--- src/rtl/mvp_pll_vco_seq.sv ---
// mvp_pll_vco_seq: break-before-make VCO channel switch sequencer (gate old, reset new, wait lock, enable).
// Define MVP_PLL_VCO_SEQ_TIMEOUT_EN to bound the lock wait by TIMEOUT_CYC cycles.
module mvp_pll_vco_seq #(
  parameter int NUM_VCO     = 3,
  parameter int SEL_W       = 2,
  parameter int OFF_CYC     = 8,
  parameter int RST_CYC     = 16,
  parameter int TIMEOUT_CYC = 1024
) (
  input  logic               clk,
  input  logic               reset_n,
  input  logic               switch_req,
  input  logic [SEL_W-1:0]   switch_sel,
  input  logic [NUM_VCO-1:0] vco_lock,
  output logic [NUM_VCO-1:0] vco_clk_en,
  output logic [NUM_VCO-1:0] vco_reset,
  output logic [SEL_W-1:0]   active_sel,
  output logic               active_vld,
  output logic               busy,
  output logic               switch_ack,
  output logic               switch_err,
  output logic               lock_lost
);

  typedef enum logic [2:0] {
    ST_IDLE = 3'd0,
    ST_GATE = 3'd1,
    ST_RST  = 3'd2,
    ST_LOCK = 3'd3,
    ST_EN   = 3'd4
  } state_t;

  localparam logic [15:0]  OFF_LOAD  = 16'(OFF_CYC - 1);
  localparam logic [15:0]  RST_LOAD  = 16'(RST_CYC - 1);
  localparam logic [15:0]  LOCK_LOAD = 16'(TIMEOUT_CYC - 1);
  localparam logic [SEL_W:0] NUM_VCO_W = (SEL_W + 1)'(NUM_VCO);

  state_t             state_r, state_s;
  logic [15:0]        cnt_r, cnt_s;
  logic               arm_r, arm_s;
  logic [SEL_W-1:0]   new_sel_r, new_sel_s;
  logic [SEL_W-1:0]   old_sel_r, old_sel_s;
  logic [NUM_VCO-1:0] clk_en_s, reset_s;
  logic [SEL_W-1:0]   act_sel_s;
  logic               act_vld_s, busy_s, ack_s, err_s, lost_s;
  logic               sel_bad_s;

  assign sel_bad_s = ({1'b0, switch_sel} >= NUM_VCO_W);

  // Next-state and next-output computation for the switch sequence
  always_comb begin
    state_s   = state_r;
    cnt_s     = (cnt_r != 16'd0) ? (cnt_r - 16'd1) : 16'd0;
    arm_s     = arm_r | ~switch_req;
    new_sel_s = new_sel_r;
    old_sel_s = old_sel_r;
    clk_en_s  = vco_clk_en;
    reset_s   = vco_reset;
    act_sel_s = active_sel;
    act_vld_s = active_vld;
    ack_s     = 1'b0;
    err_s     = switch_err;
    lost_s    = lock_lost;
    case (state_r)
      ST_IDLE: begin
        cnt_s = 16'd0;
        if (switch_req && arm_r) begin
          arm_s     = 1'b0;
          err_s     = 1'b0;
          lost_s    = 1'b0;
          new_sel_s = switch_sel;
          if (sel_bad_s) begin
            ack_s = 1'b1;
            err_s = 1'b1;
          end else if (active_vld && (switch_sel == active_sel)) begin
            ack_s = 1'b1;
          end else if (active_vld) begin
            // Break before make: gate the old channel first, reset it later
            state_s              = ST_GATE;
            cnt_s                = OFF_LOAD;
            old_sel_s            = active_sel;
            clk_en_s[active_sel] = 1'b0;
            act_vld_s            = 1'b0;
          end else begin
            state_s             = ST_RST;
            cnt_s               = RST_LOAD;
            reset_s[switch_sel] = 1'b1;
          end
        end else if (active_vld && !vco_lock[active_sel]) begin
          lost_s = 1'b1;
        end else begin
          lost_s = lock_lost;
        end
      end
      ST_GATE: begin
        if (cnt_r == 16'd0) begin
          state_s            = ST_RST;
          cnt_s              = RST_LOAD;
          reset_s[old_sel_r] = 1'b1;
          reset_s[new_sel_r] = 1'b1;
        end else begin
          state_s = ST_GATE;
        end
      end
      ST_RST: begin
        if (cnt_r == 16'd0) begin
          state_s            = ST_LOCK;
          cnt_s              = LOCK_LOAD;
          reset_s[new_sel_r] = 1'b0;
        end else begin
          state_s = ST_RST;
        end
      end
      ST_LOCK: begin
        if (vco_lock[new_sel_r]) begin
          state_s             = ST_EN;
          cnt_s               = 16'd0;
          clk_en_s[new_sel_r] = 1'b1;
          act_sel_s           = new_sel_r;
          act_vld_s           = 1'b1;
          ack_s               = 1'b1;
`ifdef MVP_PLL_VCO_SEQ_TIMEOUT_EN
        end else if (cnt_r == 16'd0) begin
          state_s            = ST_IDLE;
          reset_s[new_sel_r] = 1'b1;
          act_vld_s          = 1'b0;
          ack_s              = 1'b1;
          err_s              = 1'b1;
`endif
        end else begin
          state_s = ST_LOCK;
        end
      end
      ST_EN: begin
        state_s = ST_IDLE;
        cnt_s   = 16'd0;
      end
      default: begin
        state_s = ST_IDLE;
        cnt_s   = 16'd0;
      end
    endcase
    busy_s = (state_s != ST_IDLE);
  end

  // State, counter and registered outputs
  always_ff @(posedge clk or negedge reset_n) begin
    if (!reset_n) begin
      state_r    <= ST_IDLE;
      cnt_r      <= 16'd0;
      arm_r      <= 1'b0;
      new_sel_r  <= '0;
      old_sel_r  <= '0;
      vco_clk_en <= '0;
      vco_reset  <= '1;
      active_sel <= '0;
      active_vld <= 1'b0;
      busy       <= 1'b0;
      switch_ack <= 1'b0;
      switch_err <= 1'b0;
      lock_lost  <= 1'b0;
    end else begin
      state_r    <= state_s;
      cnt_r      <= cnt_s;
      arm_r      <= arm_s;
      new_sel_r  <= new_sel_s;
      old_sel_r  <= old_sel_s;
      vco_clk_en <= clk_en_s;
      vco_reset  <= reset_s;
      active_sel <= act_sel_s;
      active_vld <= act_vld_s;
      busy       <= busy_s;
      switch_ack <= ack_s;
      switch_err <= err_s;
      lock_lost  <= lost_s;
    end
  end

endmodule

--- config.mk ---
export PLATFORM = ihp-sg13g2
export DESIGN_NAME = mvp_pll_vco_seq
export DESIGN_NICKNAME = d
export VERILOG_FILES = /design/src/rtl/mvp_pll_vco_seq.sv
export SDC_FILE = /design/constraint.sdc
export NUM_CORES = 1
export LEC_CHECK = 0
export ABC_AREA = 1
export BUFFER_PORTS_ARGS = -buffer_cell sg13g2_buf_4
export CAP_MARGIN = 20
export CELL_PAD_IN_SITES_DETAIL_PLACEMENT = 1
export CELL_PAD_IN_SITES_GLOBAL_PLACEMENT = 1
export CORE_MARGIN = 24
export CORE_UTILIZATION = 45
export DETAILED_ROUTE_END_ITERATION = 8
export PLACE_DENSITY = 0.9
export SYNTH_ARGS = -nofsm -noshare
export SYNTH_HDL_FRONTEND = slang
export SYNTH_SLANG_ARGS = --single-unit
--- constraint.sdc ---
create_clock -name clk -period 2.2 [get_ports clk]
set_input_delay 0 -clock clk [delete_from_list [all_inputs] [get_ports clk]]
set_output_delay 0 -clock clk [all_outputs]
set_load 0.01 [all_outputs]
==> summary.txt, run 1 <==
Hold/Removal Path Class: input port to flip-flop
Metal4 WL: 23 um
Most frequent cells in the layout: 45 x inv_1, 39 x nand2_1, 37 x dfrbpq_1
Initial antenna violation count: 0
Reg power frac: 72.0%
Register area: 1813 um2
Total number of yosys warnings: 1
CTS tree: done
Area leader, netlist: dfrbpq_1
Top_reg_cell synth: dfrbpq_1
Area grow syn2layout: 15.71%
Num Clock Sinks: 37
Leak: 194.8 nW
Slew headroom: 87.79%
Worst R2R Setup Slack: 0.29 ns
Power Internal: 1.029 mW
Die Span X: 135.3 um
RSZ-0062 raised after global routing: no
Synth cell types: 21
Gate power share: 2.5%
GRT Overall Usage: 4.967%
Avg Cell Area, Syn: 14.60 um2
Kind of critical path: flip-flop to flip-flop
Post-Synthesis Cells: 235
Simple-gate share of the synthesized area: 25.86%
Worst-Margin Slew: 0.3062 ns
CP required: 2.31 ns
Worst Hold Launch: vco_lock[2]
Die extent in y: 135.3 um
Worst R2R Start: cnt_r[0]$_DFF_PN0_
Number of global-route vias before repair: 1674
Final setup fails: 0
Fraction of synthesized area in multiplexers: 0%
WL final: 6135 um
Sw frac: 14.11%
Fmax: 0.5233 GHz
ANT cells: 0
Startpoint Class: flip-flop
RR Endpoint: cnt_r[5]$_DFF_PN0_
Max-cap violation count: 0
Hold endpoint: lock_lost$_DFFE_PN0P_
Core area: 7225 um2
Hold depth: 4
Crit-path cells: nor2_2 > nand4_1 > nor3_2 > nand3_1 > nor3_2 > nand3_1 > nor3_2 > nand3_1 > nand2_1 > nor2_1
CP max stage delay: 0.24 ns
Commonest non-fill, non-tap cell in the layout: inv_1
Routed len/inst: 22.23 um
Metal2 WL: 3555 um
Fill cells: 504
Run status: complete, no violations
Postcts setup bufs: 0
ANT nets after route: 0
Worst-skew pair later-pin latency: 0.23 ns
Psw: 169.0 uW
# IOs: 21
Peak supply drop: 1859 uV
Crit path max-delay family: simple AND/OR/NAND/NOR gates
Metal3 wire length: 2556 um
Clock period minus final worst setup slack: 1.911 ns
Buffers on Ports: 20
Ranking of synthesized cells by area: dfrbpq_1 53%, nand2_1 8.2%, inv_1 6.7%
CP endpoint kind: flip-flop
CP bufs+invs: 0
DR iter-0 viols: 99
Post-synth top area share: 52.83%
Final TNS setup: 0 ns
Final Skew: 0.006096 ns
Crit Path Max Fanout: 6
Clock share of power: 25.6%
Root Driver: buf_4
Final HPWL DP: 4899 um
DR pass1 iterations: 4
Total CTS buffers: 9
FF+latch count, synth: 37
Max-fanout violation count: 0
Via-per-instance ratio: 5.750
Slew Limit Fails: 0
H-tree levels: 3
Gp weighted congestion: 0.4449
Area occupied by multi-input gates: 1390 um2
Seq/Total Area, Yosys: 52.83%
Residual DRC: 0
PD cells: 301.8 nW/um2
Critical Path AT: 2.02 ns
GRT overflow: 0
Worst-path clk slew: 0.04 ns
Tapcells: 0
# rows: 22
Max clock buf depth: 2
Largest family of logic cells by synthesized area: simple AND/OR/NAND/NOR gates
Vias: 1587
Post-Syn Area: 3431 um2
Initial Util: 47.49%
Final-report hold violation count: 0
Die area: 18310 um2
Largest net degree at the start of global routing: 9
FF-to-FF path depth: 10
Final period util: 86.86%
Overall power: 1.198 mW
Syn Nets: 243
CP max stage cell: nand4_1
Nets@finish: 283
Post-CTS resize count: 0
Compound-Gate Fraction of Synth Area: 12.53%
First-pass GRT wire length: 10050 um
Xor-xnor portion of the synthesized cell area: 2.115%
Fraction of layout cells with a size suffix above 1: 14.13%
final cells by class:
class                      count  share of cell area, %
clock buffer                   9                  3.291
clock inverter                 3                 0.4113
inverter                      42                  5.759
multi-input combinational    156                  35.01
sequential                    37                  45.66
timing repair buffer          29                  9.872
cells in the mapped netlist (all sizes together) (3+ instances only):
master  number
nand3       12
o21ai       16
xnor2        3
inv         42
nand4        3
nor3        11
nand2       44
a21oi       23
dfrbpq      37
nand2b       5
nor2        27
nor2b        3
worst min-delay path: cells and delay by family:
family                 cells  cell delay (ns)
AOI/OAI and AO/OA          2             0.12
and+or+nand+nor            1             0.06
buffers and inverters      1             0.07
cell families (layout without fill, tap and decap cells):
group / after synthesis / count (layout)
buffers and inverters: 42 / 83
and+or+nand+nor: 106 / 106
AOI/OAI and AO/OA: 45 / 45
DFF: 37 / 37
xor gates and xnor gates: 5 / 5
through the flow:
| stage | setup WS (ns) | std cells | util, % | hold slack [ns] | instance area (um2) |
|---|---|---|---|---|---|
| finish | 0.2891 | 276 | 54.95 | 0.05073 | 3970 |
| global route | 0.07583 | 276 | 54.95 | 0.06138 | 3970 |
| CTS | 0.2767 | 276 | 54.95 | 0.05130 | 3970 |
| detailed placement | 0.2904 | 260 | 52.01 | 0.1495 | 3758 |
| global placement | 0.4520 | 260 | 52.01 | 0.1432 | 3758 |
| floorplan | 0.6163 | 235 | - | 0.06536 | 3431 |
registers in the layout, summed over array words and instances (netlist names):
signal      count
vco_clk_en      3
old_sel_r       2
lock_lost       1
busy            1
switch_err      1
switch_ack      1
active_sel      2
new_sel_r       2
arm_r           1
state_r         3
vco_reset       3
active_vld      1
cnt_r          16
power groups by stage:
stage	Combinational, mW	Clock [mW]	Sequential (mW)
CTS	0.0300	0.314	0.862
floorplan	0.00461	0	0.872
detailed placement	0.0254	0	0.872
global route	0.0328	0.342	0.861
finish	0.0295	0.306	0.862
global placement	0.0249	0	0.872
how the worst max path moves through the flow:
stage,start,endpoint,slack (ns),depth (start not counted)
after floorplan,cnt_r[1]$_DFF_PN0_,vco_reset[2]$_DFFE_PN1P_,0.62,12
final,cnt_r[0]$_DFF_PN0_,cnt_r[5]$_DFF_PN0_,0.29,10
after global routing,cnt_r[0]$_DFF_PN0_,cnt_r[5]$_DFF_PN0_,0.08,10
after detailed placement,cnt_r[0]$_DFF_PN0_,cnt_r[5]$_DFF_PN0_,0.29,10
after global placement,cnt_r[0]$_DFF_PN0_,cnt_r[4]$_DFF_PN0_,0.45,10
after CTS,cnt_r[0]$_DFF_PN0_,cnt_r[5]$_DFF_PN0_,0.28,10
timing repair:
action | 4_1_cts | 5_1_grt
hold buffers | 4 | 0
endpoints found under the setup margin | 0 | 0
endpoints found under the hold margin | 5 | 0
layer usage:
layer / track usage [%] / up-vias / part of all wire [%]
Metal4: 0 / 0 / 0.37
Metal5: 0 / - / 0
Metal1: - / 868 / -
Metal3: 7.604 / 12 / 42
Metal2: 12.88 / 707 / 58
Note: power is estimated with default switching activity, not from simulation.
==> run 2: changes to the inputs <==
--- a/config.mk
+++ b/config.mk
@@ -11,9 +11,10 @@
 export CELL_PAD_IN_SITES_DETAIL_PLACEMENT = 1
 export CELL_PAD_IN_SITES_GLOBAL_PLACEMENT = 1
 export CORE_MARGIN = 24
-export CORE_UTILIZATION = 45
+export CORE_UTILIZATION = 49
 export DETAILED_ROUTE_END_ITERATION = 8
-export PLACE_DENSITY = 0.9
+export GPL_TIMING_DRIVEN = 0
+export PLACE_DENSITY = 0.95
 export SYNTH_ARGS = -nofsm -noshare
 export SYNTH_HDL_FRONTEND = slang
 export SYNTH_SLANG_ARGS = --single-unit
==> constraint.sdc (replaced) <==
create_clock -name clk -period 2.3 [get_ports clk]
set_input_delay 0 -clock clk [delete_from_list [all_inputs] [get_ports clk]]
set_output_delay 0 -clock clk [all_outputs]
set_load 0.01 [all_outputs]
==> summary.txt, run 2 (synthesized netlist as in run 1, its figures left out) <==
Critical Path AT: 2.08 ns (was 2.02 ns)
Leak: 155.7 nW (was 194.8 nW)
Metal2 WL: 3575 um (was 3555 um)
WL final: 6271 um (was 6135 um)
Clock period minus final worst setup slack: 1.982 ns (was 1.911 ns)
First-pass GRT wire length: 10660 um (was 10050 um)
Via-per-instance ratio: 5.797 (was 5.750)
Max-fanout violation count: 0 (unchanged)
Tapcells: 0 (unchanged)
Commonest non-fill, non-tap cell in the layout: inv_1 (unchanged)
Post-CTS resize count: 0 (unchanged)
Largest register FFs: 16 (unchanged)
H-tree levels: 3 (unchanged)
DR pass1 iterations: 4 (unchanged)
Routed len/inst: 22.72 um (was 22.23 um)
CTS tree: done (unchanged)
Metal4 WL: 45 um (was 23 um)
Max clock buf depth: 2 (unchanged)
Run status: complete, no violations (unchanged)
Placed cell areas: 3765 um2 (was 3758 um2)
Worst-path clk slew: 0.04 ns (about the same)
Worst-Margin Slew: 0.3178 ns (was 0.3062 ns)
Final Skew: 0.007504 ns (was 0.006096 ns)
DR iter-0 viols: 90 (was 99)
Initial Util: 51.75% (was 47.49%)
Gp weighted congestion: 0.4774 (was 0.4449)
# IOs: 21 (unchanged)
Max-cap violation count: 0 (unchanged)
Most frequent cells in the layout: 45 x inv_1, 39 x nand2_1, 37 x dfrbpq_1 (unchanged)
Top reg by flops: cnt_r (unchanged)
Number of global-route vias before repair: 1762 (was 1674)
Total CTS buffers: 9 (unchanged)
Startpoint Class: flip-flop (unchanged)
Hold/Removal Path Class: input port to flip-flop (unchanged)
Overall power: 1.147 mW (was 1.198 mW)
Worst-skew pair later-pin latency: 0.22 ns (was 0.23 ns)
GRT Overall Usage: 5.357% (was 4.967%)
PD cells: 289.5 nW/um2 (was 301.8 nW/um2)
Final HPWL DP: 4984 um (was 4899 um)
Buffers on Ports: 20 (unchanged)
Final TNS setup: 0 ns (unchanged)
Root Driver: buf_4 (unchanged)
Die extent in y: 131.7 um (was 135.3 um)
Initial antenna violation count: 0 (unchanged)
Largest net degree at the start of global routing: 9 (unchanged)
Die area: 17340 um2 (was 18310 um2)
Die Span X: 131.7 um (was 135.3 um)
Layout Cells excl Fill: 276 (unchanged)
Fraction of layout cells with a size suffix above 1: 14.13% (unchanged)
# rows: 21 (was 22)
Finished layout cell area: 3961 um2 (was 3970 um2)
CP endpoint kind: flip-flop (unchanged)
Final Util: 59.74% (was 54.95%)
Final setup fails: 0 (unchanged)
ANT nets after route: 0 (unchanged)
Residual DRC: 0 (unchanged)
RSZ-0062 raised after global routing: no (unchanged)
Final period util: 86.16% (was 86.86%)
CP required: 2.40 ns (was 2.31 ns)
Vias: 1600 (was 1587)
Slew headroom: 87.33% (was 87.79%)
GRT overflow: 0 (unchanged)
Hold-fix buffers, CTS: 3 (was 4)
Peak supply drop: 2436 uV (was 1859 uV)
Cells after DPL: 261 (was 260)
Postcts setup bufs: 0 (unchanged)
Core area: 6630 um2 (was 7225 um2)
Slew Limit Fails: 0 (unchanged)
Fmax: 0.5046 GHz (was 0.5233 GHz)
Num Clock Sinks: 37 (unchanged)
Area grow syn2layout: 15.44% (was 15.71%)
Metal3 wire length: 2651 um (was 2556 um)
ANT cells: 0 (unchanged)
Final-report hold violation count: 0 (unchanged)
Kind of critical path: flip-flop to flip-flop (unchanged)
Crit Path Max Fanout: 5 (was 6)
Nets@finish: 283 (unchanged)
run 2: cell types whose count changed in the layout (fill, tap and decap cells not counted):
cell           before  now
buf_1               5    6
dlygate4sd3_1       4    3
run 2: routing by layer:
| metal | track usage [%] | part of all wire, % |
|---|---|---|
| Metal3 | 8.029 | 42 |
| Metal2 | 14.10 | 57 |
| Metal5 | 0 | 0 |
| Metal4 | 0 | 0.72 |
run 2: through the flow:
stage	hold WS [ns]	worst slack (ns)
after floorplan	0.06536	0.7163
after global placement	0.1458	0.4533
after detailed placement	0.1481	0.3302
after CTS	0.04420	0.3177
after global routing	0.05686	0.09440
final	0.06016	0.3184
run 2: area by class of cell:
| cell class | count | area (um2) |
|---|---|---|
| inverters | 42 | 228.6 |
| clock inverters | 3 | 16.33 |
| repair buffers | 29 | 382.8 |
| flip-flops and latches | 37 | 1813 |
| clock buffers | 9 | 130.6 |
| fillers | 465 | 2669 |
| multi-input cells | 156 | 1390 |
run 2: worst paths after layout:
path,startpoint,endpoint,slack [ns],depth (start not counted)
max in group asynchronous,reset_n,new_sel_r[1]$_DFFE_PN0P_,1.78,3
min in group asynchronous,reset_n,cnt_r[8]$_DFF_PN0_,0.10,2
worst max register to register,cnt_r[0]$_DFF_PN0_,vco_reset[1]$_DFFE_PN1P_,0.32,12
worst min register to register,arm_r$_DFF_PN0_,arm_r$_DFF_PN0_,0.31,2
worst min-delay path,vco_lock[2],lock_lost$_DFFE_PN0P_,0.06,4
worst max-delay path,cnt_r[0]$_DFF_PN0_,vco_reset[1]$_DFFE_PN1P_,0.32,12
run 2: where the power goes:
part           switching (mW)  total, mW  internal (mW)
clock network           0.146      0.294          0.147
logic                  0.0165     0.0283         0.0118
registers                   0      0.825          0.825
total                   0.163       1.15          0.984
run 2: critical path, cell delays in order, from the launching register on:
cell	delay, ns
dfrbpq_1	0.20
nor2_2	0.10
nand4_1	0.26
nor3_2	0.22
nand3_1	0.21
nor3_2	0.13
nand3_1	0.21
nor3_2	0.17
nand2_2	0.12
nand2_2	0.07
nand2_2	0.07
nand2_1	0.05
nand2_1	0.05
